[config.mk]
export PLATFORM = ihp-sg13g2
export DESIGN_NAME = sbfram_arbiter
export DESIGN_NICKNAME = d
export VERILOG_FILES = /design/src/rtl/sbfram_arb_pkg.sv /design/src/rtl/sbfram_arbiter_rr_pick2.sv /design/src/rtl/sbfram_arbiter.sv
export SDC_FILE = /design/constraint.sdc
export NUM_CORES = 1
export LEC_CHECK = 0
export ABC_AREA = 1
export BUFFER_PORTS_ARGS = -buffer_cell sg13g2_buf_2
export CAP_MARGIN = 10
export CORE_MARGIN = 20
export CORE_UTILIZATION = 59
export CTS_CLUSTER_SIZE = 7
export DETAILED_ROUTE_END_ITERATION = 6
export GPL_TIMING_DRIVEN = 0
export PLACE_DENSITY = 0.84
export SLEW_MARGIN = 20
export SYNTH_ARGS = -nofsm -noshare
export SYNTH_HDL_FRONTEND = slang
export SYNTH_SLANG_ARGS = --single-unit
[constraint.sdc]
create_clock -name clk -period 3.8 [get_ports clk]
set_input_delay 0.76 -clock clk [delete_from_list [all_inputs] [get_ports clk]]
set_output_delay 0.76 -clock clk [all_outputs]
set_load 0.02 [all_outputs]
[src/rtl/sbfram_arb_pkg.sv]
// Shared types and default sizes for the single-bit flat RAM arbiter.
package sbfram_arb_pkg;

  localparam int unsigned DEF_S = 20;
  localparam int unsigned DEF_N = 4;

  typedef enum logic [0:0] {
    IDLE  = 1'b0,
    SWEEP = 1'b1
  } arb_state_e;

endpackage

[src/rtl/sbfram_arbiter_rr_pick2.sv]
// Two-winner round-robin picker (combinational).
// Ports:
//   req       - per-requester request vector
//   conflict  - conflict[i][j]: requester j may not share a cycle with winner i
//   ptr       - round-robin start index
//   win0/1    - one-hot winners for slot 0 / slot 1
//   win0/1_vld, idx0/1 - winner valid flags and binary indices
module rr_pick2 #(
  parameter  int unsigned N  = 4,
  localparam int unsigned PW = $clog2(N)
) (
  input  logic [N-1:0]  req,
  input  logic [N-1:0]  conflict [N],
  input  logic [PW-1:0] ptr,
  output logic [N-1:0]  win0,
  output logic          win0_vld,
  output logic [PW-1:0] idx0,
  output logic [N-1:0]  win1,
  output logic          win1_vld,
  output logic [PW-1:0] idx1
);

  logic [N-1:0]  elig;
  logic [N-1:0]  conf_row;
  logic [PW-1:0] idx;
  int unsigned   sum;

  // First scan finds slot 0; second scan runs over the remaining, non-conflicting requesters.
  always_comb begin
    win0     = '0;
    win0_vld = 1'b0;
    idx0     = '0;
    win1     = '0;
    win1_vld = 1'b0;
    idx1     = '0;
    conf_row = '0;
    idx      = '0;
    sum      = 0;
    for (int unsigned k = 0; k < N; k++) begin
      sum = 32'(ptr) + k;
      idx = PW'((sum >= N) ? sum - N : sum);
      if (!win0_vld && req[idx]) begin
        win0[idx] = 1'b1;
        win0_vld  = 1'b1;
        idx0      = idx;
        conf_row  = conflict[idx];
      end
    end
    elig = req & ~win0 & ~conf_row;
    for (int unsigned k = 0; k < N; k++) begin
      sum = 32'(ptr) + k;
      idx = PW'((sum >= N) ? sum - N : sum);
      if (!win1_vld && elig[idx]) begin
        win1[idx] = 1'b1;
        win1_vld  = 1'b1;
        idx1      = idx;
      end
    end
  end

endmodule

[src/rtl/sbfram_arbiter.sv]
// Arbiter/sequencer for a 2W/2R single-bit flat RAM with combinational reads.
// Shares the two RAM port pairs among N requesters (up to two ops per cycle,
// round-robin) and runs a two-bits-per-cycle clear sweep.
// Ports:
//   clk, rst_n                 - clock, async active-low reset
//   req/we/addr/wdata          - per-requester request, op type (1=write), address, write bit
//   gnt                        - combinational grant; op executes in the grant cycle
//   rvalid/rdata               - registered read return, one cycle after the grant
//   clr_start/clr_busy/clr_done- clear sweep control and status
//   ram_*                      - RAM write ports, read addresses and read data
module sbfram_arbiter
  import sbfram_arb_pkg::*;
#(
  parameter int unsigned S = DEF_S,
  parameter int unsigned N = DEF_N
) (
  input  logic           clk,
  input  logic           rst_n,
  input  logic [N-1:0]   req,
  input  logic [N-1:0]   we,
  input  logic [N*S-1:0] addr,
  input  logic [N-1:0]   wdata,
  output logic [N-1:0]   gnt,
  output logic [N-1:0]   rvalid,
  output logic [N-1:0]   rdata,
  input  logic           clr_start,
  output logic           clr_busy,
  output logic           clr_done,
  output logic           ram_wr_en_0,
  output logic [S-1:0]   ram_wr_addr_0,
  output logic           ram_wr_data_0,
  output logic           ram_wr_en_1,
  output logic [S-1:0]   ram_wr_addr_1,
  output logic           ram_wr_data_1,
  output logic [S-1:0]   ram_rd_addr_0,
  output logic [S-1:0]   ram_rd_addr_1,
  input  logic           ram_rd_data_0,
  input  logic           ram_rd_data_1
);

  localparam int unsigned PW = $clog2(N);
  // Last even sweep address, 2**S - 2.
  localparam logic [S-1:0] CNT_LAST = ~S'(1);

  arb_state_e    state, next_state;
  logic [PW-1:0] ptr, ptr_next;
  logic [S-1:0]  cnt, cnt_next;
  logic [N-1:0]  rd0, rd1;
  logic [N-1:0]  rdata_next;
  logic          done_next;

  logic [S-1:0]  addr_a   [N];
  logic [N-1:0]  conflict [N];
  logic [N-1:0]  win0, win1;
  logic          win0_vld, win1_vld, v0, v1;
  logic [PW-1:0] idx0, idx1;

  // Unpack addresses and build the write-write same-address conflict matrix.
  for (genvar g = 0; g < N; g++) begin : g_addr
    assign addr_a[g] = addr[g*S +: S];
  end
  for (genvar g = 0; g < N; g++) begin : g_conf_row
    for (genvar h = 0; h < N; h++) begin : g_conf_col
      assign conflict[g][h] = we[g] & we[h] & (addr_a[g] == addr_a[h]);
    end
  end

  rr_pick2 #(.N(N)) u_pick (
    .req      (req),
    .conflict (conflict),
    .ptr      (ptr),
    .win0     (win0),
    .win0_vld (win0_vld),
    .idx0     (idx0),
    .win1     (win1),
    .win1_vld (win1_vld),
    .idx1     (idx1)
  );

  // Grants are suppressed entirely while reset is asserted.
  assign v0 = win0_vld & rst_n;
  assign v1 = win1_vld & rst_n;

  function automatic logic [PW-1:0] ptr_inc(input logic [PW-1:0] p);
    return (p == PW'(N - 1)) ? '0 : p + PW'(1);
  endfunction

  // State register and datapath registers.
  always_ff @(posedge clk or negedge rst_n) begin
    if (!rst_n) begin
      state    <= IDLE;
      ptr      <= '0;
      cnt      <= '0;
      rdata    <= '0;
      rvalid   <= '0;
      clr_busy <= 1'b0;
      clr_done <= 1'b0;
    end else begin
      state    <= next_state;
      ptr      <= ptr_next;
      cnt      <= cnt_next;
      rdata    <= rdata_next;
      rvalid   <= rd0 | rd1;
      clr_busy <= (next_state == SWEEP);
      clr_done <= done_next;
    end
  end

  // Next-state, grant and RAM port muxing.
  always_comb begin
    next_state    = state;
    ptr_next      = ptr;
    cnt_next      = cnt;
    done_next     = 1'b0;
    gnt           = '0;
    rd0           = '0;
    rd1           = '0;
    ram_wr_en_0   = 1'b0;
    ram_wr_addr_0 = '0;
    ram_wr_data_0 = 1'b0;
    ram_wr_en_1   = 1'b0;
    ram_wr_addr_1 = '0;
    ram_wr_data_1 = 1'b0;
    ram_rd_addr_0 = '0;
    ram_rd_addr_1 = '0;
    case (state)
      IDLE: begin
        if (v0) begin
          gnt = gnt | win0;
          if (we[idx0]) begin
            ram_wr_en_0   = 1'b1;
            ram_wr_addr_0 = addr_a[idx0];
            ram_wr_data_0 = wdata[idx0];
          end else begin
            ram_rd_addr_0 = addr_a[idx0];
            rd0           = win0;
          end
        end
        if (v1) begin
          gnt = gnt | win1;
          if (we[idx1]) begin
            ram_wr_en_1   = 1'b1;
            ram_wr_addr_1 = addr_a[idx1];
            ram_wr_data_1 = wdata[idx1];
          end else begin
            ram_rd_addr_1 = addr_a[idx1];
            rd1           = win1;
          end
        end
        // Pointer moves past the last requester granted this cycle.
        if (v1) begin
          ptr_next = ptr_inc(idx1);
        end else if (v0) begin
          ptr_next = ptr_inc(idx0);
        end
        if (clr_start) begin
          next_state = SWEEP;
          cnt_next   = '0;
        end
      end
      SWEEP: begin
        ram_wr_en_0   = 1'b1;
        ram_wr_addr_0 = cnt;
        ram_wr_en_1   = 1'b1;
        ram_wr_addr_1 = cnt + S'(1);
        if (cnt == CNT_LAST) begin
          next_state = IDLE;
          cnt_next   = '0;
          done_next  = 1'b1;
        end else begin
          cnt_next = cnt + S'(2);
        end
      end
      default: begin
        next_state = IDLE;
      end
    endcase
  end

  // Read captures only touch the bits read this cycle; other bits hold.
  assign rdata_next = (rdata & ~(rd0 | rd1))
                    | (rd0 & {N{ram_rd_data_0}})
                    | (rd1 & {N{ram_rd_data_1}});

endmodule
[ihp-sg13g2_excerpts/config.mk]
# From ihp-sg13g2/config.mk (excerpt)
# The design's config.mk overrides what is set with ?=.
export DONT_USE_CELLS += \
sg13g2_lgcp_1 \
sg13g2_sighold \
sg13g2_slgcp_1 \
sg13g2_dfrbp_2
export IO_PLACER_V ?= Metal2
export IO_PLACER_H ?= Metal3
export MIN_ROUTING_LAYER    ?= Metal2
export MAX_ROUTING_LAYER    ?= Metal5
[ihp-sg13g2_excerpts/tech.lef]
# From ihp-sg13g2/lef/sg13g2_tech.lef (excerpt)
LAYER Metal1
  TYPE ROUTING ;
  DIRECTION HORIZONTAL ;
  PITCH 0.42 ;
  WIDTH 0.16 ;
END Metal1
LAYER Metal2
  TYPE ROUTING ;
  DIRECTION VERTICAL ;
  PITCH 0.48 ;
  WIDTH 0.20 ;
END Metal2
LAYER Metal3
  TYPE ROUTING ;
  DIRECTION HORIZONTAL ;
  PITCH 0.42 ;
  WIDTH 0.20 ;
END Metal3
LAYER Metal4
  TYPE ROUTING ;
  DIRECTION VERTICAL ;
  PITCH 0.48 ;
  WIDTH 0.20 ;
END Metal4
LAYER Metal5
  TYPE ROUTING ;
  DIRECTION HORIZONTAL ;
  PITCH 0.42 ;
  WIDTH 0.20 ;
END Metal5
# From ihp-sg13g2/lef/sg13g2_stdcell.lef (excerpt)
SITE CoreSite
  CLASS CORE ;
  SIZE 0.48 BY 3.78 ;
END CoreSite
[ihp-sg13g2_excerpts/setRC.tcl]
# From ihp-sg13g2/setRC.tcl (excerpt)
# Resistance in kohm and capacitance in pF, per um of wire. Final timing uses extracted values instead.
set_layer_rc -layer Metal2 -resistance 2.53519E-03 -capacitance 1.69121E-04
set_layer_rc -layer Metal3 -resistance 1.54329E-03 -capacitance 1.82832E-04
set_layer_rc -layer Metal4 -resistance 6.31424E-04 -capacitance 1.66454E-04
set_layer_rc -layer Metal5 -resistance 6.84051E-04 -capacitance 8.57431E-05
set_wire_rc -signal -resistance 2.07259E-03 -capacitance 1.73072E-04
set_wire_rc -clock -resistance 2.48603E-03 -capacitance 1.44812E-04
[ihp-sg13g2_excerpts/cells.lib]
/* Excerpt of the cell library that the flow read, with its values unchanged. It holds, for a
   selection of cell families, the type with the most total area after synthesis of the first run.
   Some cells of the worst setup path after synthesis of the first run are included. Some of that
   path's arcs have their delay table, with only the index points near the path's slews and loads.
   Where several tables fit an arc's edges, the slowest sets its delay; tables that set no delay on
   this path are left out. Further tables are examples, with their first few index points only.
   Other cells, attributes and tables are omitted. */
/* ihp-sg13g2/lib/sg13g2_stdcell_typ_1p20V_25C.lib */
library (sg13g2_stdcell_typ_1p20V_25C) {
  delay_model : table_lookup;
  capacitive_load_unit (1,pf);
  leakage_power_unit : "1pW";
  time_unit : "1ns";
  voltage_unit : "1V";
  nom_temperature : 25;
  nom_voltage : 1.2;
  operating_conditions (sg13g2_stdcell_typ_1p20V_25C) {
    process : 1;
    temperature : 25;
    voltage : 1.2;
  }
  power_lut_template (POWER_7x7ds1) {
    variable_1 : input_transition_time;
    variable_2 : total_output_net_capacitance;
  }
  lu_table_template (TIMING_DELAY_7x7ds1) {
    variable_1 : input_net_transition;
    variable_2 : total_output_net_capacitance;
  }
  cell (sg13g2_a21oi_1) {
    area : 9.072;
    cell_leakage_power : 114.477;
    pin (Y) {
      direction : "output";
      function : "!((A1*A2)+B1)";
      timing () {
        related_pin : "A1";
        timing_sense : negative_unate;
        timing_type : combinational;
        cell_rise (TIMING_DELAY_7x7ds1) {
          index_1 ("0.0186, 0.0966, 0.174");
          index_2 ("0.001, 0.0234");
          values ( \
            "0.0469102, 0.178703", \
            "0.0726478, 0.211162", \
            "0.0867366, 0.238452" \
          );
        }
      }
    }
    pin (A1) {
      direction : "input";
      capacitance : 0.00301392;
    }
    pin (A2) {
      direction : "input";
      capacitance : 0.00304949;
    }
    pin (B1) {
      direction : "input";
      capacitance : 0.00287829;
    }
  }
  cell (sg13g2_buf_4) {
    area : 14.5152;
    pin (X) {
      direction : "output";
      function : "A";
      timing () {
        related_pin : "A";
        timing_sense : positive_unate;
        timing_type : combinational;
        cell_fall (TIMING_DELAY_7x7ds1) {
          index_1 ("0.0186, 0.0966");
          index_2 ("0.001, 0.0936");
          values ( \
            "0.0624446, 0.126646", \
            "0.0998451, 0.165055" \
          );
        }
      }
    }
    pin (A) {
      direction : "input";
      capacitance : 0.00370215;
    }
  }
  cell (sg13g2_dfrbpq_1) {
    area : 48.9888;
    cell_leakage_power : 510.516;
    pin (Q) {
      direction : "output";
      function : "IQ";
    }
    pin (CLK) {
      direction : "input";
      capacitance : 0.00276968;
    }
    pin (D) {
      direction : "input";
      capacitance : 0.00141962;
    }
    pin (RESET_B) {
      direction : "input";
      capacitance : 0.00508666;
    }
    ff (IQ,IQN) {
      clear : "RESET_B'";
      clocked_on : "CLK";
      next_state : "D";
    }
  }
  cell (sg13g2_nand2_1) {
    area : 7.2576;
    cell_leakage_power : 81.2456;
    pin (Y) {
      direction : "output";
      function : "!(A*B)";
      internal_power () {
        related_pin : "B";
        rise_power (POWER_7x7ds1) {
          index_1 ("0.0186, 0.0966");
          index_2 ("0.001, 0.0234");
          values ( \
            "0.00191815, 0.00206323", \
            "0.00176814, 0.00192937" \
          );
        }
      }
    }
    pin (A) {
      direction : "input";
      capacitance : 0.00288593;
    }
    pin (B) {
      direction : "input";
      capacitance : 0.00297812;
    }
  }
  cell (sg13g2_nand2b_1) {
    area : 9.072;
    pin (Y) {
      direction : "output";
      function : "!(!A_N*B)";
      timing () {
        related_pin : "A_N";
        timing_sense : positive_unate;
        timing_type : combinational;
        cell_rise (TIMING_DELAY_7x7ds1) {
          index_1 ("0.0186, 0.0966, 0.174");
          index_2 ("0.001, 0.0234");
          values ( \
            "0.0520899, 0.117563", \
            "0.0854411, 0.151485", \
            "0.106475, 0.173123" \
          );
        }
      }
    }
    pin (A_N) {
      direction : "input";
      capacitance : 0.00224218;
    }
    pin (B) {
      direction : "input";
      capacitance : 0.00302537;
    }
  }
  cell (sg13g2_nand3_1) {
    area : 9.072;
    pin (Y) {
      direction : "output";
      function : "!(A*B*C)";
      timing () {
        related_pin : "A";
        timing_sense : negative_unate;
        timing_type : combinational;
        cell_fall (TIMING_DELAY_7x7ds1) {
          index_1 ("0.0186, 0.0966");
          index_2 ("0.001, 0.0234");
          values ( \
            "0.0439296, 0.180243", \
            "0.0694206, 0.217081" \
          );
        }
      }
    }
    pin (A) {
      direction : "input";
      capacitance : 0.00287977;
    }
    pin (B) {
      direction : "input";
      capacitance : 0.00300949;
    }
    pin (C) {
      direction : "input";
      capacitance : 0.00297917;
    }
  }
  cell (sg13g2_nor2_1) {
    area : 7.2576;
    cell_leakage_power : 82.9235;
    pin (Y) {
      direction : "output";
      function : "!(A+B)";
      internal_power () {
        related_pin : "B";
        rise_power (POWER_7x7ds1) {
          index_1 ("0.0186, 0.0966");
          index_2 ("0.001, 0.0234");
          values ( \
            "0.00214703, 0.00254861", \
            "0.00206685, 0.00230515" \
          );
        }
      }
    }
    pin (A) {
      direction : "input";
      capacitance : 0.00304068;
    }
    pin (B) {
      direction : "input";
      capacitance : 0.00291906;
    }
  }
  cell (sg13g2_nor2b_1) {
    area : 9.072;
    pin (Y) {
      direction : "output";
      function : "!(A+!B_N)";
      timing () {
        related_pin : "A";
        timing_sense : negative_unate;
        timing_type : combinational;
        cell_rise (TIMING_DELAY_7x7ds1) {
          index_1 ("0.0186, 0.0966");
          index_2 ("0.001, 0.0234, 0.039");
          values ( \
            "0.035322, 0.168088, 0.258256", \
            "0.0582541, 0.20336, 0.293643" \
          );
        }
      }
    }
    pin (A) {
      direction : "input";
      capacitance : 0.00292348;
    }
    pin (B_N) {
      direction : "input";
      capacitance : 0.00226593;
    }
  }
  cell (sg13g2_xnor2_1) {
    area : 14.5152;
    pin (Y) {
      direction : "output";
      function : "!(A^B)";
      timing () {
        related_pin : "B";
        timing_sense : positive_unate;
        timing_type : combinational;
        when : "A";
        cell_rise (TIMING_DELAY_7x7ds1) {
          index_1 ("0.0186, 0.0966, 0.174");
          index_2 ("0.001, 0.0234");
          values ( \
            "0.0680719, 0.134896", \
            "0.100331, 0.168662", \
            "0.121679, 0.190904" \
          );
        }
      }
    }
    pin (A) {
      direction : "input";
      capacitance : 0.00562179;
    }
    pin (B) {
      direction : "input";
      capacitance : 0.00508831;
    }
  }
}
# [Yosys cells after proc, flatten, opt, wreduce, memory -nomap -nowiden]
# Cells that the tools add are included.
[totals] elab_cells=244 output_inout_bits=98 reg_bits=32 in_bits=97
[classes] eq_ne=16 n_reduce_logical=18 bitwise_logic=45 muxes=128 addsub=11 n_lt_le_gt_ge=20
[ops] operator="$mux 20" count=16
[ops] operator="$eq 20x20->1" count=12
[ops] operator="$mux 4" count=30
[ops] operator="$pmux 20 s2" count=3
[ops] operator="$bmux 20 s2" count=2
[ops] operator="$or 4x4->4" count=10
[ops] operator="$mux 1" count=38
[ops] operator="$bmux 4 s2" count=4
[ops] operator="$mux 2" count=16
[ops] operator="$ge 3x3->1 const B" count=9
[ops] operator="$bmux 1 s2" count=12
[ops] operator="$add 20x1->20 const B" count=1
[ops] operator="$add 20x2->20 const B" count=1
[ops] operator="$and 1x1->1" count=20
[ops] operator="$and 4x4->4" count=5
[ops] operator="$eq 20x20->1 const B" count=1
[ops] operator="$lt 2x3->1 const B" count=6
[ops] operator="$not 2->3" count=6
[ops] operator="$not 4->4" count=3
[ops] operator="$logic_and 1x1->1" count=10
[ops] operator="$demux 1 s2" count=4
[ops] operator="$ge 2x1->1 const B" count=4
[ops] operator="$sub 2x1->2 const B" count=4
[ops] operator="$add 2x2->3 const B" count=2
[ops] operator="other kinds (10)" count=19

# [Depth between registers and ports, before layout]
# Gate-level depths: netlist of the first run.
[depth] ltp_word=39 depth_mapped=32

# [By module]
# From an unflattened synthesis of the first run, not the netlist that was laid out.
[hier_totals] hier_cells=1187 hier_area_um2=11390.2
[modules_own_cells] module="sbfram_arbiter" cells_per_inst=970 n_inst=1 area_per_inst_um2=9505.2
[modules_own_cells] module="rr_pick2" cells_per_inst=217 n_inst=1 area_per_inst_um2=1885.1

# [Worst setup path before layout of the first run]
# Ideal clock, no wire load.
[synth_timing] path_kind="input to output" from="in addr[76]" to="out ram_rd_addr_1[11]" path_buffers=4 path_slack_ns=0.438 required_time_ns=3.040 cell_stages=24 arrival_ns=2.602 path_cell_list="buf_1 xnor2_1 nand2_1 nor2_1 nand2_1 nor2_1 nand3_1 a21oi_1 nand2b_1 nor2_1 nor2_1 nor2_1 nor2_2 nand2_2 nand2_1 nand2_2 nand2_2 buf_8 nand2_1 nand3_1 buf_4 nand3_1 buf_4 nor2b_1"
[synth_via] elab_chain_cells=30 elab_cells_between_ends=62 cone_classes="6 x eq/ne; 40 x mux; 10 x bitwise; 6 x reduce/logical"
[synth_rtl] item="start, declared" line="sbfram_arbiter.sv:21" source="input logic [N*S-1:0] addr,"
[synth_rtl] item="$eq 20x20->1" line="sbfram_arbiter.sv:64" source="assign conflict[g][h] = we[g] & we[h] & (addr_a[g] == addr_a[h]);"
[synth_rtl] item="$and 1x1->1" line="sbfram_arbiter.sv:64"
[synth_rtl] item="$bmux 4 s2" line="sbfram_arbiter_rr_pick2.sv:46" source="conf_row = conflict[idx];"
[synth_rtl] item="$mux 4 (not written as such) (2 in a row)" line="sbfram_arbiter_rr_pick2.sv:46"
[synth_rtl] item="$mux 4 (3 in a row)" line="sbfram_arbiter_rr_pick2.sv:42" source="if (!win0_vld && req[idx]) begin"
[synth_rtl] item="$mux 4 *" line="sbfram_arbiter_rr_pick2.sv:42"
[synth_rtl] item="$not 4->4 *" line="sbfram_arbiter_rr_pick2.sv:49" source="elig = req & ~win0 & ~conf_row;"
[synth_rtl] item="$and 4x4->4 *" line="sbfram_arbiter_rr_pick2.sv:49"
[synth_rtl] item="[... 10 more ...]"
[synth_rtl] item="$logic_and 1x1->1" line="sbfram_arbiter_rr_pick2.sv:53" source="if (!win1_vld && elig[idx]) begin"
[synth_rtl] item="$mux 2" line="sbfram_arbiter_rr_pick2.sv:53"
[synth_rtl] item="$not 2->3 (not written as such)" line="sbfram_arbiter.sv:146" source="ram_rd_addr_1 = addr_a[idx1];"
[synth_rtl] item="$bmux 20 s2" line="sbfram_arbiter.sv:146"
[synth_rtl] item="$mux 20 (not written as such) (2 in a row)" line="sbfram_arbiter.sv:146"
[synth_rtl] item="$mux 20" line="sbfram_arbiter.sv:141" source="if (we[idx1]) begin"
[synth_rtl] item="$mux 20 *" line="sbfram_arbiter.sv:139" source="if (v1) begin"
[synth_rtl] item="$mux 20 *" line="sbfram_arbiter.sv:126" source="case (state)"
[synth_rtl] item="end, declared" line="sbfram_arbiter.sv:36" source="output logic [S-1:0] ram_rd_addr_1,"
# Every way passes the cells marked *; elsewhere a longest branch is shown, timed or not. The select of a mux whose other input is x is not followed.

# [Final worst setup path of the first run]
[layout_timing] from="in req[1]" to="out ram_wr_addr_1[16]"
[layout_via] elab_chain_cells=34 elab_cells_between_ends=64 cone_classes="43 x mux; 9 x bitwise; 12 x reduce/logical"
[layout_rtl] item="start, declared" line="sbfram_arbiter.sv:19" source="input logic [N-1:0] req,"
[layout_rtl] item="$bmux 1 s2" line="sbfram_arbiter_rr_pick2.sv:42"
[layout_rtl] item="$mux 1 (not written as such)" line="sbfram_arbiter_rr_pick2.sv:42"
[layout_rtl] item="$mux 1" line="sbfram_arbiter_rr_pick2.sv:42"
[layout_rtl] item="$logic_not 1->1" line="sbfram_arbiter_rr_pick2.sv:42"
[layout_rtl] item="$logic_and 1x1->1" line="sbfram_arbiter_rr_pick2.sv:42"
[layout_rtl] item="$mux 1" line="sbfram_arbiter_rr_pick2.sv:42"
[layout_rtl] item="$logic_not 1->1" line="sbfram_arbiter_rr_pick2.sv:42"
[layout_rtl] item="$logic_and 1x1->1" line="sbfram_arbiter_rr_pick2.sv:42"
[layout_rtl] item="[... 17 more ...]"
[layout_rtl] item="$logic_and 1x1->1" line="sbfram_arbiter_rr_pick2.sv:53"
[layout_rtl] item="$mux 2" line="sbfram_arbiter_rr_pick2.sv:53"
[layout_rtl] item="$not 2->3 (not written as such)" line="sbfram_arbiter.sv:143" source="ram_wr_addr_1 = addr_a[idx1];"
[layout_rtl] item="$bmux 20 s2" line="sbfram_arbiter.sv:143"
[layout_rtl] item="$mux 20 (not written as such) (2 in a row)" line="sbfram_arbiter.sv:143"
[layout_rtl] item="$mux 20" line="sbfram_arbiter.sv:141"
[layout_rtl] item="$mux 20 *" line="sbfram_arbiter.sv:139"
[layout_rtl] item="$pmux 20 s2 *" line="sbfram_arbiter.sv:126"
[layout_rtl] item="end, declared" line="sbfram_arbiter.sv:33" source="output logic [S-1:0] ram_wr_addr_1,"
# Marked as above.

# [The excerpt's cells in the synthesized netlist of the first run]
[synth_cells_by_type] lib_cell="nand2_1" count=395 area_um2=2866.8
[synth_cells_by_type] lib_cell="nor2_1" count=284 area_um2=2061.2
[synth_cells_by_type] lib_cell="dfrbpq_1" count=31 area_um2=1518.7
[synth_cells_by_type] lib_cell="a21oi_1" count=119 area_um2=1079.6
[synth_cells_by_type] lib_cell="nor2b_1" count=70 area_um2=635.0
[synth_cells_by_type] lib_cell="nand3_1" count=69 area_um2=626.0
[synth_cells_by_type] lib_cell="xnor2_1" count=37 area_um2=537.1
[synth_cells_by_type] lib_cell="buf_4" count=10 area_um2=145.2
[synth_cells_by_type] lib_cell="nand2b_1" count=5 area_um2=45.4
[synth_cells_by_type] lib_cell="other types (24)" count=432 area_um2=3779.6
[synth_cells_by_type] lib_cell="all cells" count=1452 area_um2=13294.3

# [Cell delays on the worst setup path before layout of the first run]
# Ideal clock, no wire load.
[synth_path_start] path_kind="input to output" input_arrival_ns=0.7600
[synth_path_arcs] lib_cell="buf_1" arc="A->X" edge_in_out="rise->rise" in_slew_ns=0.0000 output_load_pF=0.0348 cell_delay_ns=0.1391
[synth_path_arcs] lib_cell="xnor2_1" arc="B->Y" edge_in_out="rise->rise" in_slew_ns=0.1496 output_load_pF=0.0031 cell_delay_ns=0.1214
[synth_path_arcs] lib_cell="nand2_1" arc="B->Y" edge_in_out="rise->fall" in_slew_ns=0.0777 output_load_pF=0.0031 cell_delay_ns=0.0632
[synth_path_arcs] lib_cell="nor2_1" arc="A->Y" edge_in_out="fall->rise" in_slew_ns=0.0365 output_load_pF=0.0029 cell_delay_ns=0.0588
[synth_path_arcs] lib_cell="nand2_1" arc="A->Y" edge_in_out="rise->fall" in_slew_ns=0.0460 output_load_pF=0.0028 cell_delay_ns=0.0464
[synth_path_arcs] lib_cell="nor2_1" arc="B->Y" edge_in_out="fall->rise" in_slew_ns=0.0341 output_load_pF=0.0059 cell_delay_ns=0.0695
[synth_path_arcs] lib_cell="nand3_1" arc="A->Y" edge_in_out="rise->fall" in_slew_ns=0.0694 output_load_pF=0.0059 cell_delay_ns=0.0919
[synth_path_arcs] lib_cell="a21oi_1" arc="A1->Y" edge_in_out="fall->rise" in_slew_ns=0.0853 output_load_pF=0.0081 cell_delay_ns=0.1125
[synth_path_arcs] lib_cell="nand2b_1" arc="A_N->Y" edge_in_out="rise->rise" in_slew_ns=0.0962 output_load_pF=0.0030 cell_delay_ns=0.0911
[synth_path_arcs] lib_cell="nor2_1" arc="B->Y" edge_in_out="rise->fall" in_slew_ns=0.0281 output_load_pF=0.0031 cell_delay_ns=0.0296
[synth_path_arcs] lib_cell="nor2_1" arc="A->Y" edge_in_out="fall->rise" in_slew_ns=0.0249 output_load_pF=0.0030 cell_delay_ns=0.0556
[synth_path_arcs] lib_cell="nor2_1" arc="B->Y" edge_in_out="rise->fall" in_slew_ns=0.0444 output_load_pF=0.0058 cell_delay_ns=0.0420
[synth_path_arcs] lib_cell="nor2_2" arc="A->Y" edge_in_out="fall->rise" in_slew_ns=0.0356 output_load_pF=0.0144 cell_delay_ns=0.0853
[synth_path_arcs] lib_cell="nand2_2" arc="A->Y" edge_in_out="rise->fall" in_slew_ns=0.0817 output_load_pF=0.0057 cell_delay_ns=0.0567
[synth_path_arcs] lib_cell="nand2_1" arc="A->Y" edge_in_out="fall->rise" in_slew_ns=0.0410 output_load_pF=0.0057 cell_delay_ns=0.0435
[synth_path_arcs] lib_cell="nand2_2" arc="A->Y" edge_in_out="rise->fall" in_slew_ns=0.0448 output_load_pF=0.0112 cell_delay_ns=0.0587
[synth_path_arcs] lib_cell="nand2_2" arc="A->Y" edge_in_out="fall->rise" in_slew_ns=0.0495 output_load_pF=0.0116 cell_delay_ns=0.0454
[synth_path_arcs] lib_cell="buf_8" arc="A->X" edge_in_out="rise->rise" in_slew_ns=0.0427 output_load_pF=0.0367 cell_delay_ns=0.0816
[synth_path_arcs] lib_cell="nand2_1" arc="A->Y" edge_in_out="rise->fall" in_slew_ns=0.0326 output_load_pF=0.0028 cell_delay_ns=0.0423
[synth_path_arcs] lib_cell="nand3_1" arc="A->Y" edge_in_out="fall->rise" in_slew_ns=0.0316 output_load_pF=0.0039 cell_delay_ns=0.0381
[synth_path_arcs] lib_cell="buf_4" arc="A->X" edge_in_out="rise->rise" in_slew_ns=0.0391 output_load_pF=0.0203 cell_delay_ns=0.0976
[synth_path_arcs] lib_cell="nand3_1" arc="A->Y" edge_in_out="rise->fall" in_slew_ns=0.0382 output_load_pF=0.0071 cell_delay_ns=0.0882
[synth_path_arcs] lib_cell="buf_4" arc="A->X" edge_in_out="fall->fall" in_slew_ns=0.0854 output_load_pF=0.0418 cell_delay_ns=0.1232
[synth_path_arcs] lib_cell="nor2b_1" arc="A->Y" edge_in_out="fall->rise" in_slew_ns=0.0477 output_load_pF=0.0200 cell_delay_ns=0.1604
[synth_path_end] arrival_ns=2.6019 required_time_ns=3.0400 path_slack_ns=0.4381

==> summary.txt, run 1 <==
CTS tree - built
Share of cells above drive strength 1 - 29.6%
# Max-Cap Violations - 0
Clock sink count - 31
GPL Wtd Cong - 0.655
Worst Hold Class - reg2reg
Worst Path Required - 3040 ps
Top_reg_cell synth - dfrbpq_1
Site row count - 39
Top cells by area, synth - nand2_1 (22%), nor2_1 (16%), dfrbpq_1 (11%)
Post-synthesis sequential area ratio - 11.4%
First-pass DRT Iterations - 5
Metal4 Routed Length - 10.4 mm
Failing checks - negative setup slack
Critical path type - in2out
Clock edge transition at the registers on the reported setup and hold paths - 30 ps
Final Cell Area - 0.0177 mm2
Critical path startpoint category - input pin
Layout area overhead - 33.0%
Slew HR - 86.1%
Buffers & Inverters on Critical Path - 11
CTS H-Tree Depth - 3
Post-route ant nets - 0
Clk Latency, worst-skew pair - 170 ps
Crit share post-route - 109%
Starting Density - 60.2%
Clk buf depth - 2
Final Util - 80.1%
I/O Pins - 195
Avg Cell Area, Syn - 9.16 um2
Port Buffers - 119
GRT Overall Usage - 17.1%
First-pass GRT wire length - 70.3 mm
Post-synth top area share - 21.6%
Peak supply drop - 4.89 mV
Synthesized Nets - 1549
HPWL Detailed - 37.9 mm
Distinct cells, synth - 33
Vias in the first global route - 9922
N_diodes - 0
Grt total ovfl - 0
Delay of the slowest critical-path stage - 180 ps
LEAKAGE - 438 nW
CP arrival - 3380 ps
PnR worst setup slack - -336 ps
Most frequent cells in the layout - nand2_1 (336), nor2_1 (228), buf_2 (142)
Metal2 WL - 21.3 mm
CP Capture Type - primary output
Hold buffer count at CTS - 0
Well Taps - 0
Final hold viol count - 0
Vias - 11900
FMAX - 0.242 GHz
Gate power share - 71.0%
Finished Layout Cells - 1728
Vias per cell - 6.89
Psw - 1.30 mW
Total CTS buffers - 9
Core area - 0.0221 mm2
Clock power share - 9.9%
Uppermost layer routed - Metal5
Final setup violation count - 62
Routed wl Metal3 - 21.5 mm
Final nets - 1826
Switching share of power - 45.4%
Cells after Synth - 1452
Initial antenna violation count - 0
Syn. warnings - 1
Post-DP Area - 0.0148 mm2
Min Hold Slack - 305 ps
Sequential Power Share - 19.1%
Most common cell after layout, fill and taps aside - nand2_1
Cells after DPL - 1623
DR WL/cell - 31.2 um
Slew Viols, Final - 0
Run status - complete, but fails checks
1st-iter DRT viols - 1624
DRC - 0
Final wirelength - 53.9 mm
Slowest CP cell - o21ai_1
RSZ-0062 raised after global routing - true
PwrDens - 161 mW/mm2
Largest net degree at the start of global routing - 9
Post-synthesis register bit count - 31
Setup Skew - 7.16 ps
Crit path max fanout - 5
Die Span Y - 190 um
FILL cells - 921
Measured slew at the worst slew-check pin - 349 ps
Critical Path Most Common Cell - nand2_2
Pins over their fanout limit - 0
Syn Std Cell Area - 0.0133 mm2
CP delay by family, top - simple AND/OR/NAND/NOR gates
Die area - 0.0361 mm2
Int Pwr - 1.56 mW
Synth area leader - nand2_1
Die Wd - 190 um
Min Tclk post-route - 4140 ps
Root Driver - buf_8
per-layer routing:
metal	global-route usage [%]	vias to the layer above
Metal5	0.203	-
Metal4	2.89	109
Metal3	26.2	1500
Metal2	41.1	5252
Metal1	-	5049
through the flow:
| stage | TNS [ps] | setup slack, ps | power [mW] |
|---|---|---|---|
| final | -12770 | -336 | 2.85 |
| after global routing | -22440 | -477 | 2.95 |
| after CTS | 0 | 1.62 | 2.43 |
| after detailed placement | -21990 | -636 | 2.01 |
| after global placement | -2760 | -97.1 | 1.93 |
| after floorplan | 0 | 438 | 1.57 |
worst reg2reg max path, delay by kind of cell (launching register included):
| kind | cells | stage delay [ps] |
|---|---|---|
| AO/OA/AOI/OAI | 3 | 330 |
| AND/OR/NAND/NOR | 13 | 1220 |
| buffers and inverters | 16 | 1330 |
| flip-flops | 1 | 200 |
state kept, by name, indices dropped and copies added (netlist names):
name	count
ptr	2
state	1
rvalid	4
cnt	19
rdata	4
clr_done	1
logic make-up after synthesis:
| group | Yosys count | synth area share (%) |
|---|---|---|
| AOI/OAI and AO/OA | 202 | 14.6 |
| xor gates and xnor gates | 54 | 5.90 |
| buffers and inverters | 259 | 14.4 |
| DFF | 31 | 11.4 |
| and+or+nand+nor | 906 | 53.7 |
worst paths after layout:
kind                                  endpoint  slack [ps]  depth (start not counted)                from
max                          ram_wr_addr_1[16]        -340                         30              req[1]
min                         rdata[3]$_DFF_PN0_         300                          2  rdata[3]$_DFF_PN0_
max reg2reg                 rdata[0]$_DFF_PN0_         580                         32  ptr[0]$_DFFE_PN0P_
min reg2reg                 rdata[3]$_DFF_PN0_         300                          2  rdata[3]$_DFF_PN0_
max in group asynchronous  cnt[16]$_DFFE_PN0P_        2450                          3               rst_n
min in group asynchronous   cnt[3]$_DFFE_PN0P_         980                          2               rst_n
power by group through the flow:
stage / Sequential, mW / Clock (mW) / Combinational (mW)
global placement: 0.538 / 0 / 1.39
floorplan: 0.534 / 0 / 1.03
global route: 0.547 / 0.293 / 2.11
finish: 0.546 / 0.282 / 2.03
CTS: 0.538 / 0.275 / 1.62
detailed placement: 0.540 / 0 / 1.47
cell usage after synthesis, types with 2 or more instances:
master and instances:
inv_2 5, nand2b_1 5, o21ai_1 31, nor3_1 15, buf_4 10, dfrbpq_1 31, and2_1 5, buf_1 98
nor2b_1 70, a21o_1 7, buf_2 12, nor2b_2 10, buf_16 2, a22oi_1 43, and3_1 2, nand2_1 395
inv_4 2, nand3_1 69, nor2_2 5, nor2_1 284, nand2_2 38, xnor2_1 37, inv_1 125, xor2_1 17
nand4_1 4, buf_8 5, a21oi_1 119
timing repair:
item,4_1_cts,5_1_grt
pin swaps,48,90
setup buffers,58,47
cloned,0,0
endpoints found under the setup margin,43,83
endpoints found under the hold margin,0,0
gates resized for setup,227,201
area by class of cell:
type                            count  area [um2]  share of cell area, %
Multi-Input combinational cell   1162       10400                   59.0
Inverter                          132         853                   4.82
Timing Repair Buffer              268        3030                   17.1
Clock inverter                      1        5.44                 0.0308
Sequential cell                    31        1520                   8.59
Clock buffer                        9         212                   1.20
Buffer                            125        1640                   9.27
No activity file was read; power rests on OpenSTA's default activity.
==> inputs of run 2 (changes only) <==
--- a/config.mk
+++ b/config.mk
@@ -5,11 +5,10 @@
 export SDC_FILE = /design/constraint.sdc
 export NUM_CORES = 1
 export LEC_CHECK = 0
-export ABC_AREA = 1
 export BUFFER_PORTS_ARGS = -buffer_cell sg13g2_buf_2
 export CAP_MARGIN = 10
 export CORE_MARGIN = 20
-export CORE_UTILIZATION = 59
+export CORE_UTILIZATION = 56
 export CTS_CLUSTER_SIZE = 7
 export DETAILED_ROUTE_END_ITERATION = 6
 export GPL_TIMING_DRIVEN = 0
==> run 2 against run 1 <==
Net effect: the flow now finishes without violations; total power shrank 35%; register-to-register slack gained 940 ps; combinational power shrank 44%; via count shrank 47%; worst setup slack gained 400 ps; sequential power grew 2%; critical path type unchanged; highest routed layer unchanged.
==> summary.txt, run 2 <==
Post-synth top area share - 16.4% (-5.2 points)
Top-count cell post-synth - xnor2_1
First-pass GRT wire length - 45.1 mm (-36%)
Final Cell Area - 0.0121 mm2 (-31%)
Critical path startpoint category - input pin
Min Hold Slack - 299 ps (-6.16 ps)
Multiplexer area fraction after synthesis - 16.8% (+17 points)
Slowest CP cell - nor4_2
GPL Wtd Cong - 0.580 (-11%)
DR WL/cell - 34.8 um (+12%)
Clock edge transition at the registers on the reported setup and hold paths - 40 ps (about the same)
Routing usage on Metal3 - 20.2% (-6.0 points)
Port Buffers - 111 (-6.7%)
Crit share post-route - 98.2% (-11 points)
CTS H-Tree Depth - 3 (unchanged)
Gate power share - 61.0% (-10 points)
Final nets - 1017 (-44%)
Critical Path Most Common Cell - buf_4
Metal4 Routed Length - 2.70 mm (-74%)
Reg-to-reg critical path startpoint - ptr[1]$_DFFE_PN0P_
FILL cells - 919 (-0.22%)
Top cells by area, synth - mux4_1 (16%), dfrbpq_1 (15%), xnor2_1 (14%)
I/O Pins - 195 (unchanged)
Die area - 0.0312 mm2 (-14%)
Psw - 708 uW (-45%)
Setup TNS - 0 ps (+12770 ps)
CP arrival - 2970 ps (-410 ps)
Total CTS buffers - 9 (unchanged)
Min Tclk post-route - 3730 ps (-405 ps)
Flop2flop setup slack - 1520 ps (+940 ps)
Switching share of power - 38.0% (-7.4 points)
Finished Layout Cells - 919 (-47%)
1st-iter DRT viols - 502 (-69%)
N_diodes - 0 (unchanged)
Starting Density - 57.9% (-2.3 points)
FMAX - 0.268 GHz (+11%)
R2R Path End - rdata[0]$_DFF_PN0_
Largest registers - cnt x19, rdata x4, rvalid x4
Peak supply drop - 1.72 mV (-65%)
Metal2 WL - 15.4 mm (-28%)
Setup Skew - 8.49 ps (+1.34 ps)
CTS tree - built
CP Capture Type - primary output
First-pass DRT Iterations - 5 (unchanged)
Routed wl Metal3 - 13.9 mm (-35%)
Critical path, cell by cell - buf_2 > xnor2_1 > nand4_1 > nor4_2 > buf_1 > a21oi_1 > nand4_1 > buf_4 > nand2_2 > o21ai_1 > a221oi_1 > buf_4 > mux4_1 > buf_4 > and2_2 > buf_8 > buf_4 > and2_1 > buf_2
Most frequent cells in the layout - buf_2 (177), xnor2_1 (102), and2_1 (66)
Final Util - 67.1% (-13 points)
Root Driver - buf_4
Clock sink count - 31 (unchanged)
Well Taps - 0 (unchanged)
Gr busiest metal - Metal2
Buffers & Inverters on Critical Path - 8 (-3)
Clk buf depth - 2 (unchanged)
Grt total ovfl - 0 (unchanged)
Avg Cell Area, Syn - 13.9 um2 (+52%)
Initial antenna violation count - 0 (unchanged)
PwrDens - 154 mW/mm2 (-4.7%)
Pins over their fanout limit - 0 (unchanged)
Critical path type - in2out
Vias in the first global route - 5887 (-41%)
Post-route ant nets - 0 (unchanged)
Syn Std Cell Area - 0.0105 mm2 (-21%)
Post-synthesis register bit count - 31 (unchanged)
Post-DP Area - 0.0117 mm2 (-21%)
Distinct cells, synth - 37 (+12%)
Post-synthesis sequential area ratio - 14.5% (+3.1 points)
GR Util Metal2 - 33.4% (-7.6 points)
Slew Viols, Final - 0 (unchanged)
Most common cell after layout, fill and taps aside - buf_2
Core area - 0.0180 mm2 (-18%)
Largest net degree at the start of global routing - 9 (unchanged)
Vias - 6307 (-47%)
Slew HR - 82.5% (-3.5 points)
Share of cells above drive strength 1 - 28.2% (-1.4 points)
Synth cell count leaders - xnor2_1 (102), and2_1 (69), buf_2 (64)
Die Wd - 177 um (-7.1%)
Measured slew at the worst slew-check pin - 438 ps (+88.6 ps)
DRC - 0 (unchanged)
Top_reg_cell synth - dfrbpq_1
Synthesized Nets - 849 (-45%)
R2R depth - 15 (-53%)
LEAKAGE - 459 nW (+4.8%)
Syn. warnings - 1 (unchanged)
GR Util Metal4 - 0.997% (-1.9 points)
Xor and xnor area share after synthesis - 16.4% (+10 points)
Final setup violation count - 0 (-100%)
Layout area overhead - 15.9%
Delay of the slowest critical-path stage - 260 ps (+80 ps)
Run status - finished clean
HPWL Detailed - 27.1 mm (-29%)
Int Pwr - 1.15 mW (-26%)
Die Span Y - 177 um (-7.1%)
Worst Hold Class - reg2reg
Largest register FFs - 19 (unchanged)
Synth area leader - mux4_1
Worst Path Required - 3040 ps (about the same)
Cells after Synth - 752 (-48%)
Top reg by flops - cnt
Site row count - 35 (-10%)
Cells after DPL - 898 (-45%)
CP delay by family, top - buffers and inverters
Largest family of logic cells by synthesized area - simple AND/OR/NAND/NOR gates
Clk Latency, worst-skew pair - 220 ps (+50 ps)
Post-synthesis simple-gate area fraction - 25.1% (-29 points)
Hold Path End - rdata[2]$_DFF_PN0_
Sequential Power Share - 29.9% (+11 points)
FF+latch area - 0.00152 mm2 (unchanged)
Hold Path Depth - 2 (unchanged)
Clock power share - 9.1% (-0.8 points)
# Max-Cap Violations - 0 (unchanged)
Final wirelength - 32.0 mm (-41%)
Crit path max fanout - 8 (+3)
Vias per cell - 6.86 (-0.43%)
Compound-Gate Fraction of Synth Area - 10.8% (-3.8 points)
Area of the multi-input gates - 0.00727 mm2 (-30%)
Hold Startpoint - rdata[2]$_DFF_PN0_
GRT Overall Usage - 13.2% (-3.8 points)
Final hold viol count - 0 (unchanged)
==> run 2: cell count changes in the layout (fill, tap and decap cells not counted), sizes merged, moves of 21 or more <==
| cell | delta |
|---|---|
| xnor2 | +65 |
| a22oi | -38 |
| nand4 | +34 |
| mux4 | +45 |
| nor2 | -258 |
| and2 | +66 |
| nor2b | -78 |
| buf | -107 |
| a21oi | -85 |
| nand3 | -34 |
| nand2 | -400 |
| inv | -95 |
| nand2b | +29 |
| a21o | +21 |
==> run 2: what timing repair did <==
item / CTS / global route
setup buffers: 1 / 10
hold endpoints to repair: 0 / 0
pin swaps: 0 / 14
endpoints found under the setup margin: 37 / 69
resized for setup: 11 / 20
hold buffers: 0 / 0
==> run 2: worst register-to-register path, stage by stage (launching register included) <==
cell and delay (ps):
dfrbpq_1 200, buf_8 80, buf_1 160, buf_4 150, buf_1 160, o21ai_1 120
nor4_1 180, a21oi_1 100, nand4_1 60, buf_4 100, nand2_2 80, o21ai_1 110
a21oi_1 80, nor4_1 300, a21o_1 190, nand3_1 70
==> run 2: cells by family (layout without fill, tap and decap cells) <==
family	Yosys count	count (layout)
buffers and inverters	166	333
AOI/OAI and AO/OA	110	110
and+or+nand+nor	280	280
muxes	47	47
DFF	31	31
xor gates and xnor gates	118	118
==> run 2: worst max path at each step <==
stage               cells after the start                end  slack, ps      from
global route                           19  ram_wr_addr_1[11]        -20    req[3]
detailed placement                     15   ram_wr_addr_1[7]       -180  addr[54]
floorplan                              16   ram_rd_addr_1[0]        590   addr[3]
CTS                                    15   ram_wr_addr_1[7]          3  addr[64]
global placement                       14  ram_wr_addr_1[11]        120  addr[54]
finish                                 19  ram_rd_addr_1[15]         70  addr[73]
==> run 2: stage by stage <==
stage	worst slack (ps)	total power, mW
2_1_floorplan	588	1.34
3_3_place_gp	120	1.61
3_5_place_dp	-178	1.65
4_1_cts	2.79	1.82
5_1_grt	-24.1	1.93
6_report	68.6	1.86
==> run 2: metal layers <==
metal   vias up  share of wire (%)
Metal4        9                8.4
Metal1     2935                  -
Metal5        -               0.17
Metal2     2971                 48
Metal3      392                 43
==> run 2: power by group through the flow <==
stage / clock, mW / combinational (mW) / sequential, mW
finish: 0.170 / 1.13 / 0.557
global route: 0.184 / 1.19 / 0.560
CTS: 0.170 / 1.09 / 0.555
detailed placement: 0 / 1.09 / 0.559
global placement: 0 / 1.05 / 0.557
floorplan: 0 / 0.785 / 0.553
==> run 2: layout make-up <==
type	instances	area share, %
inverters	37	1.68
repair buffers	157	12.1
multi-input cells	555	60.0
clock inverters	1	0.0450
plain buffers	129	12.5
flip-flops and latches	31	12.5
clock buffers	9	1.08
==> inputs of run 3 (changes only) <==
--- a/config.mk
+++ b/config.mk
@@ -8,11 +8,11 @@
 export BUFFER_PORTS_ARGS = -buffer_cell sg13g2_buf_2
 export CAP_MARGIN = 10
 export CORE_MARGIN = 20
-export CORE_UTILIZATION = 56
+export CORE_UTILIZATION = 51
 export CTS_CLUSTER_SIZE = 7
 export DETAILED_ROUTE_END_ITERATION = 6
 export GPL_TIMING_DRIVEN = 0
-export PLACE_DENSITY = 0.84
+export PLACE_DENSITY = 0.8
 export SLEW_MARGIN = 20
 export SYNTH_ARGS = -nofsm -noshare
 export SYNTH_HDL_FRONTEND = slang
==> constraint.sdc (replaced) <==
create_clock -name clk -period 3.1 [get_ports clk]
set_input_delay 0.62 -clock clk [delete_from_list [all_inputs] [get_ports clk]]
set_output_delay 0.62 -clock clk [all_outputs]
set_load 0.02 [all_outputs]
==> run 3 against run 2 <==
Net effect: the run now ends with negative setup slack unresolved; sequential cell count unchanged; hold slack worse by 3.8 ps; sequential share of layout area fell by 1.2 points; die area rose by 7.5%; critical path depth fell by 3; first-iteration DRC count is 14% higher; global-route usage is 0.57 points lower; total power increased by 39%; wire length grew 4.2%; register-to-register slack got worse by 850 ps.
==> summary.txt, run 3 (synthesized netlist as in run 2, its figures left out) <==
Run status - complete, but fails checks
Failing checks - negative setup slack
Largest registers - cnt x19, rdata x4, rvalid x4
FMAX - 0.299 GHz
GRT Overall Usage - 12.7% (-0.57 points)
Metal2 WL - 15.9 mm (+3.5%)
Worst Path Required - 2480 ps (-560 ps)
1st-iter DRT viols - 574 (+14%)
LEAKAGE - 531 nW (+16%)
RSZ-0062 raised after global routing - true
CTS H-Tree Depth - 3 (unchanged)
Final nets - 1047 (+2.9%)
First-pass DRT Iterations - 5 (unchanged)
Clk buf depth - 2 (unchanged)
Post-route ant nets - 0 (unchanged)
First-pass GRT wire length - 46.9 mm (+3.9%)
Pins over their fanout limit - 0 (unchanged)
Buffers & Inverters on Critical Path - 6 (-2)
Min Tclk post-route - 3350 ps
Critical path type - in2out
CP arrival - 2730 ps (-240 ps)
# Max-Cap Violations - 0 (unchanged)
Setup TNS - -8110 ps (-8110 ps)
Largest register FFs - 19 (unchanged)
Final wirelength - 33.4 mm (+4.2%)
Die Span Y - 183 um (+3.7%)
Well Taps - 0 (unchanged)
Measured slew at the worst slew-check pin - 311 ps (-127 ps)
Setup WS pre-CTS - -608 ps (-429 ps)
CP Capture Type - primary output
Die area - 0.0335 mm2 (+7.5%)
Critical path, cell by cell - buf_2 > xnor2_1 > nand4_1 > nor4_2 > nand3_1 > nand4_1 > or2_1 > o21ai_1 > a221oi_1 > buf_4 > buf_2 > buf_8 > buf_8 > mux4_1 > a21o_1 > buf_8
CP delay by family, top - simple AND/OR/NAND/NOR gates
Crit path max fanout - 8 (unchanged)
Most frequent cells in the layout - buf_2 (144), xnor2_1 (102), buf_1 (75)
PnR worst setup slack - -247 ps (-315 ps)
Final Util - 67.4% (+0.25 points)
Vias per cell - 6.76 (-1.5%)
Slew Viols, Final - 0 (unchanged)
Slew HR - 87.6% (+5.1 points)
Routed wl Metal3 - 14.3 mm (+3.4%)
Finished Layout Cells - 949 (+3.3%)
Core area - 0.0199 mm2 (+11%)
HPWL Detailed - 27.0 mm (-0.23%)
Worst Hold Class - reg2reg
Root Driver - buf_8
Hold buffer count at CTS - 0 (unchanged)
I/O Pins - 195 (unchanged)
PwrDens - 192 mW/mm2 (+25%)
DRC - 0 (unchanged)
Setup Skew - 3.49 ps (-5.01 ps)
CTS tree - built
Grt total ovfl - 0 (unchanged)
Clk Latency, worst-skew pair - 170 ps (-50 ps)
Starting Density - 52.4% (-5.5 points)
Critical path startpoint category - input pin
Final setup violation count - 43 (+43)
Die Wd - 183 um (+3.7%)
Clock sink count - 31 (unchanged)
Top reg by flops - cnt
Cells after DPL - 898 (unchanged)
N_diodes - 0 (unchanged)
Site row count - 37 (+5.7%)
Share of cells above drive strength 1 - 30.2% (+2.1 points)
Final hold viol count - 0 (unchanged)
GPL Wtd Cong - 0.573 (-1.3%)
Delay of the slowest critical-path stage - 210 ps (-50 ps)
Slowest CP cell - nor4_2
FILL cells - 986 (+7.3%)
Critical Path Most Common Cell - buf_8
Layout area overhead - 28.6%
Initial antenna violation count - 0 (unchanged)
Clock edge transition at the registers on the reported setup and hold paths - 30 ps (about the same)
Port Buffers - 111 (unchanged)
Most common cell after layout, fill and taps aside - buf_2
Metal4 Routed Length - 3.06 mm (+13%)
Vias in the first global route - 6062 (+3.0%)
Total CTS buffers - 9 (unchanged)
DR WL/cell - 35.2 um (+0.91%)
Peak supply drop - 2.42 mV (+41%)
Overall Power - 2.58 mW (+39%)
Crit share post-route - 108%
Largest net degree at the start of global routing - 9 (unchanged)
Vias - 6418 (+1.8%)
## run 3: worst register-to-register path: cells and delay by family, from the launching register on
family	cells	stage delay, ps
buffers and inverters	8	1050
AOI/OAI and AO/OA	5	590
and+or+nand+nor	2	340
DFF	1	180
muxes	1	160
## run 3: report_power, final
group | internal (mW) | total (mW) | switching [mW]
logic | 0.802 | 1.57 | 0.766
clock network | 0.213 | 0.330 | 0.116
registers | 0.642 | 0.684 | 0.0419
## run 3: path summary, 6_finish.rpt
kind / cells past startpoint / slack (ps) / end / from
max: 16 / -250 / ram_wr_addr_1[3] / addr[0]
min in group asynchronous: 2 / 810 / rdata[1]$_DFF_PN0_ / rst_n
max in group asynchronous: 4 / 1670 / cnt[15]$_DFFE_PN0P_ / rst_n
max reg2reg: 16 / 670 / rdata[2]$_DFF_PN0_ / ptr[0]$_DFFE_PN0P_
min reg2reg: 2 / 290 / rdata[3]$_DFF_PN0_ / rdata[3]$_DFF_PN0_
min: 2 / 290 / rdata[3]$_DFF_PN0_ / rdata[3]$_DFF_PN0_
## run 3: layout make-up
type                            instances  area [um2]  area share, %
Inverter                               37         203           1.51
Timing Repair Buffer                  190        2380           17.7
Sequential cell                        31        1520           11.3
Buffer                                126        1770           13.1
Clock inverter                          1        5.44         0.0405
Clock buffer                            9         212           1.58
Multi-Input combinational cell        555        7360           54.7
## run 3: through the flow
step                      hold WS, ps  area (um2)
after detailed placement          289       11700
after floorplan                   279       10500
after global routing              313       13400
after global placement            286       11500
final                             295       13400
after CTS                         297       12900
## run 3: per-layer routing
metal	vias to the layer above	part of all wire (%)	GRT usage [%]
Metal5	-	0.13	0
Metal4	6	9.2	0.726
Metal3	391	43	19.3
Metal2	3025	48	32.2
Metal1	2996	-	-
## run 3: repair_timing
action                                  CTS  global route
pin swaps                                31            34
setup buffers                            25            22
endpoints found under the setup margin   78            79
resized for setup                        87            49
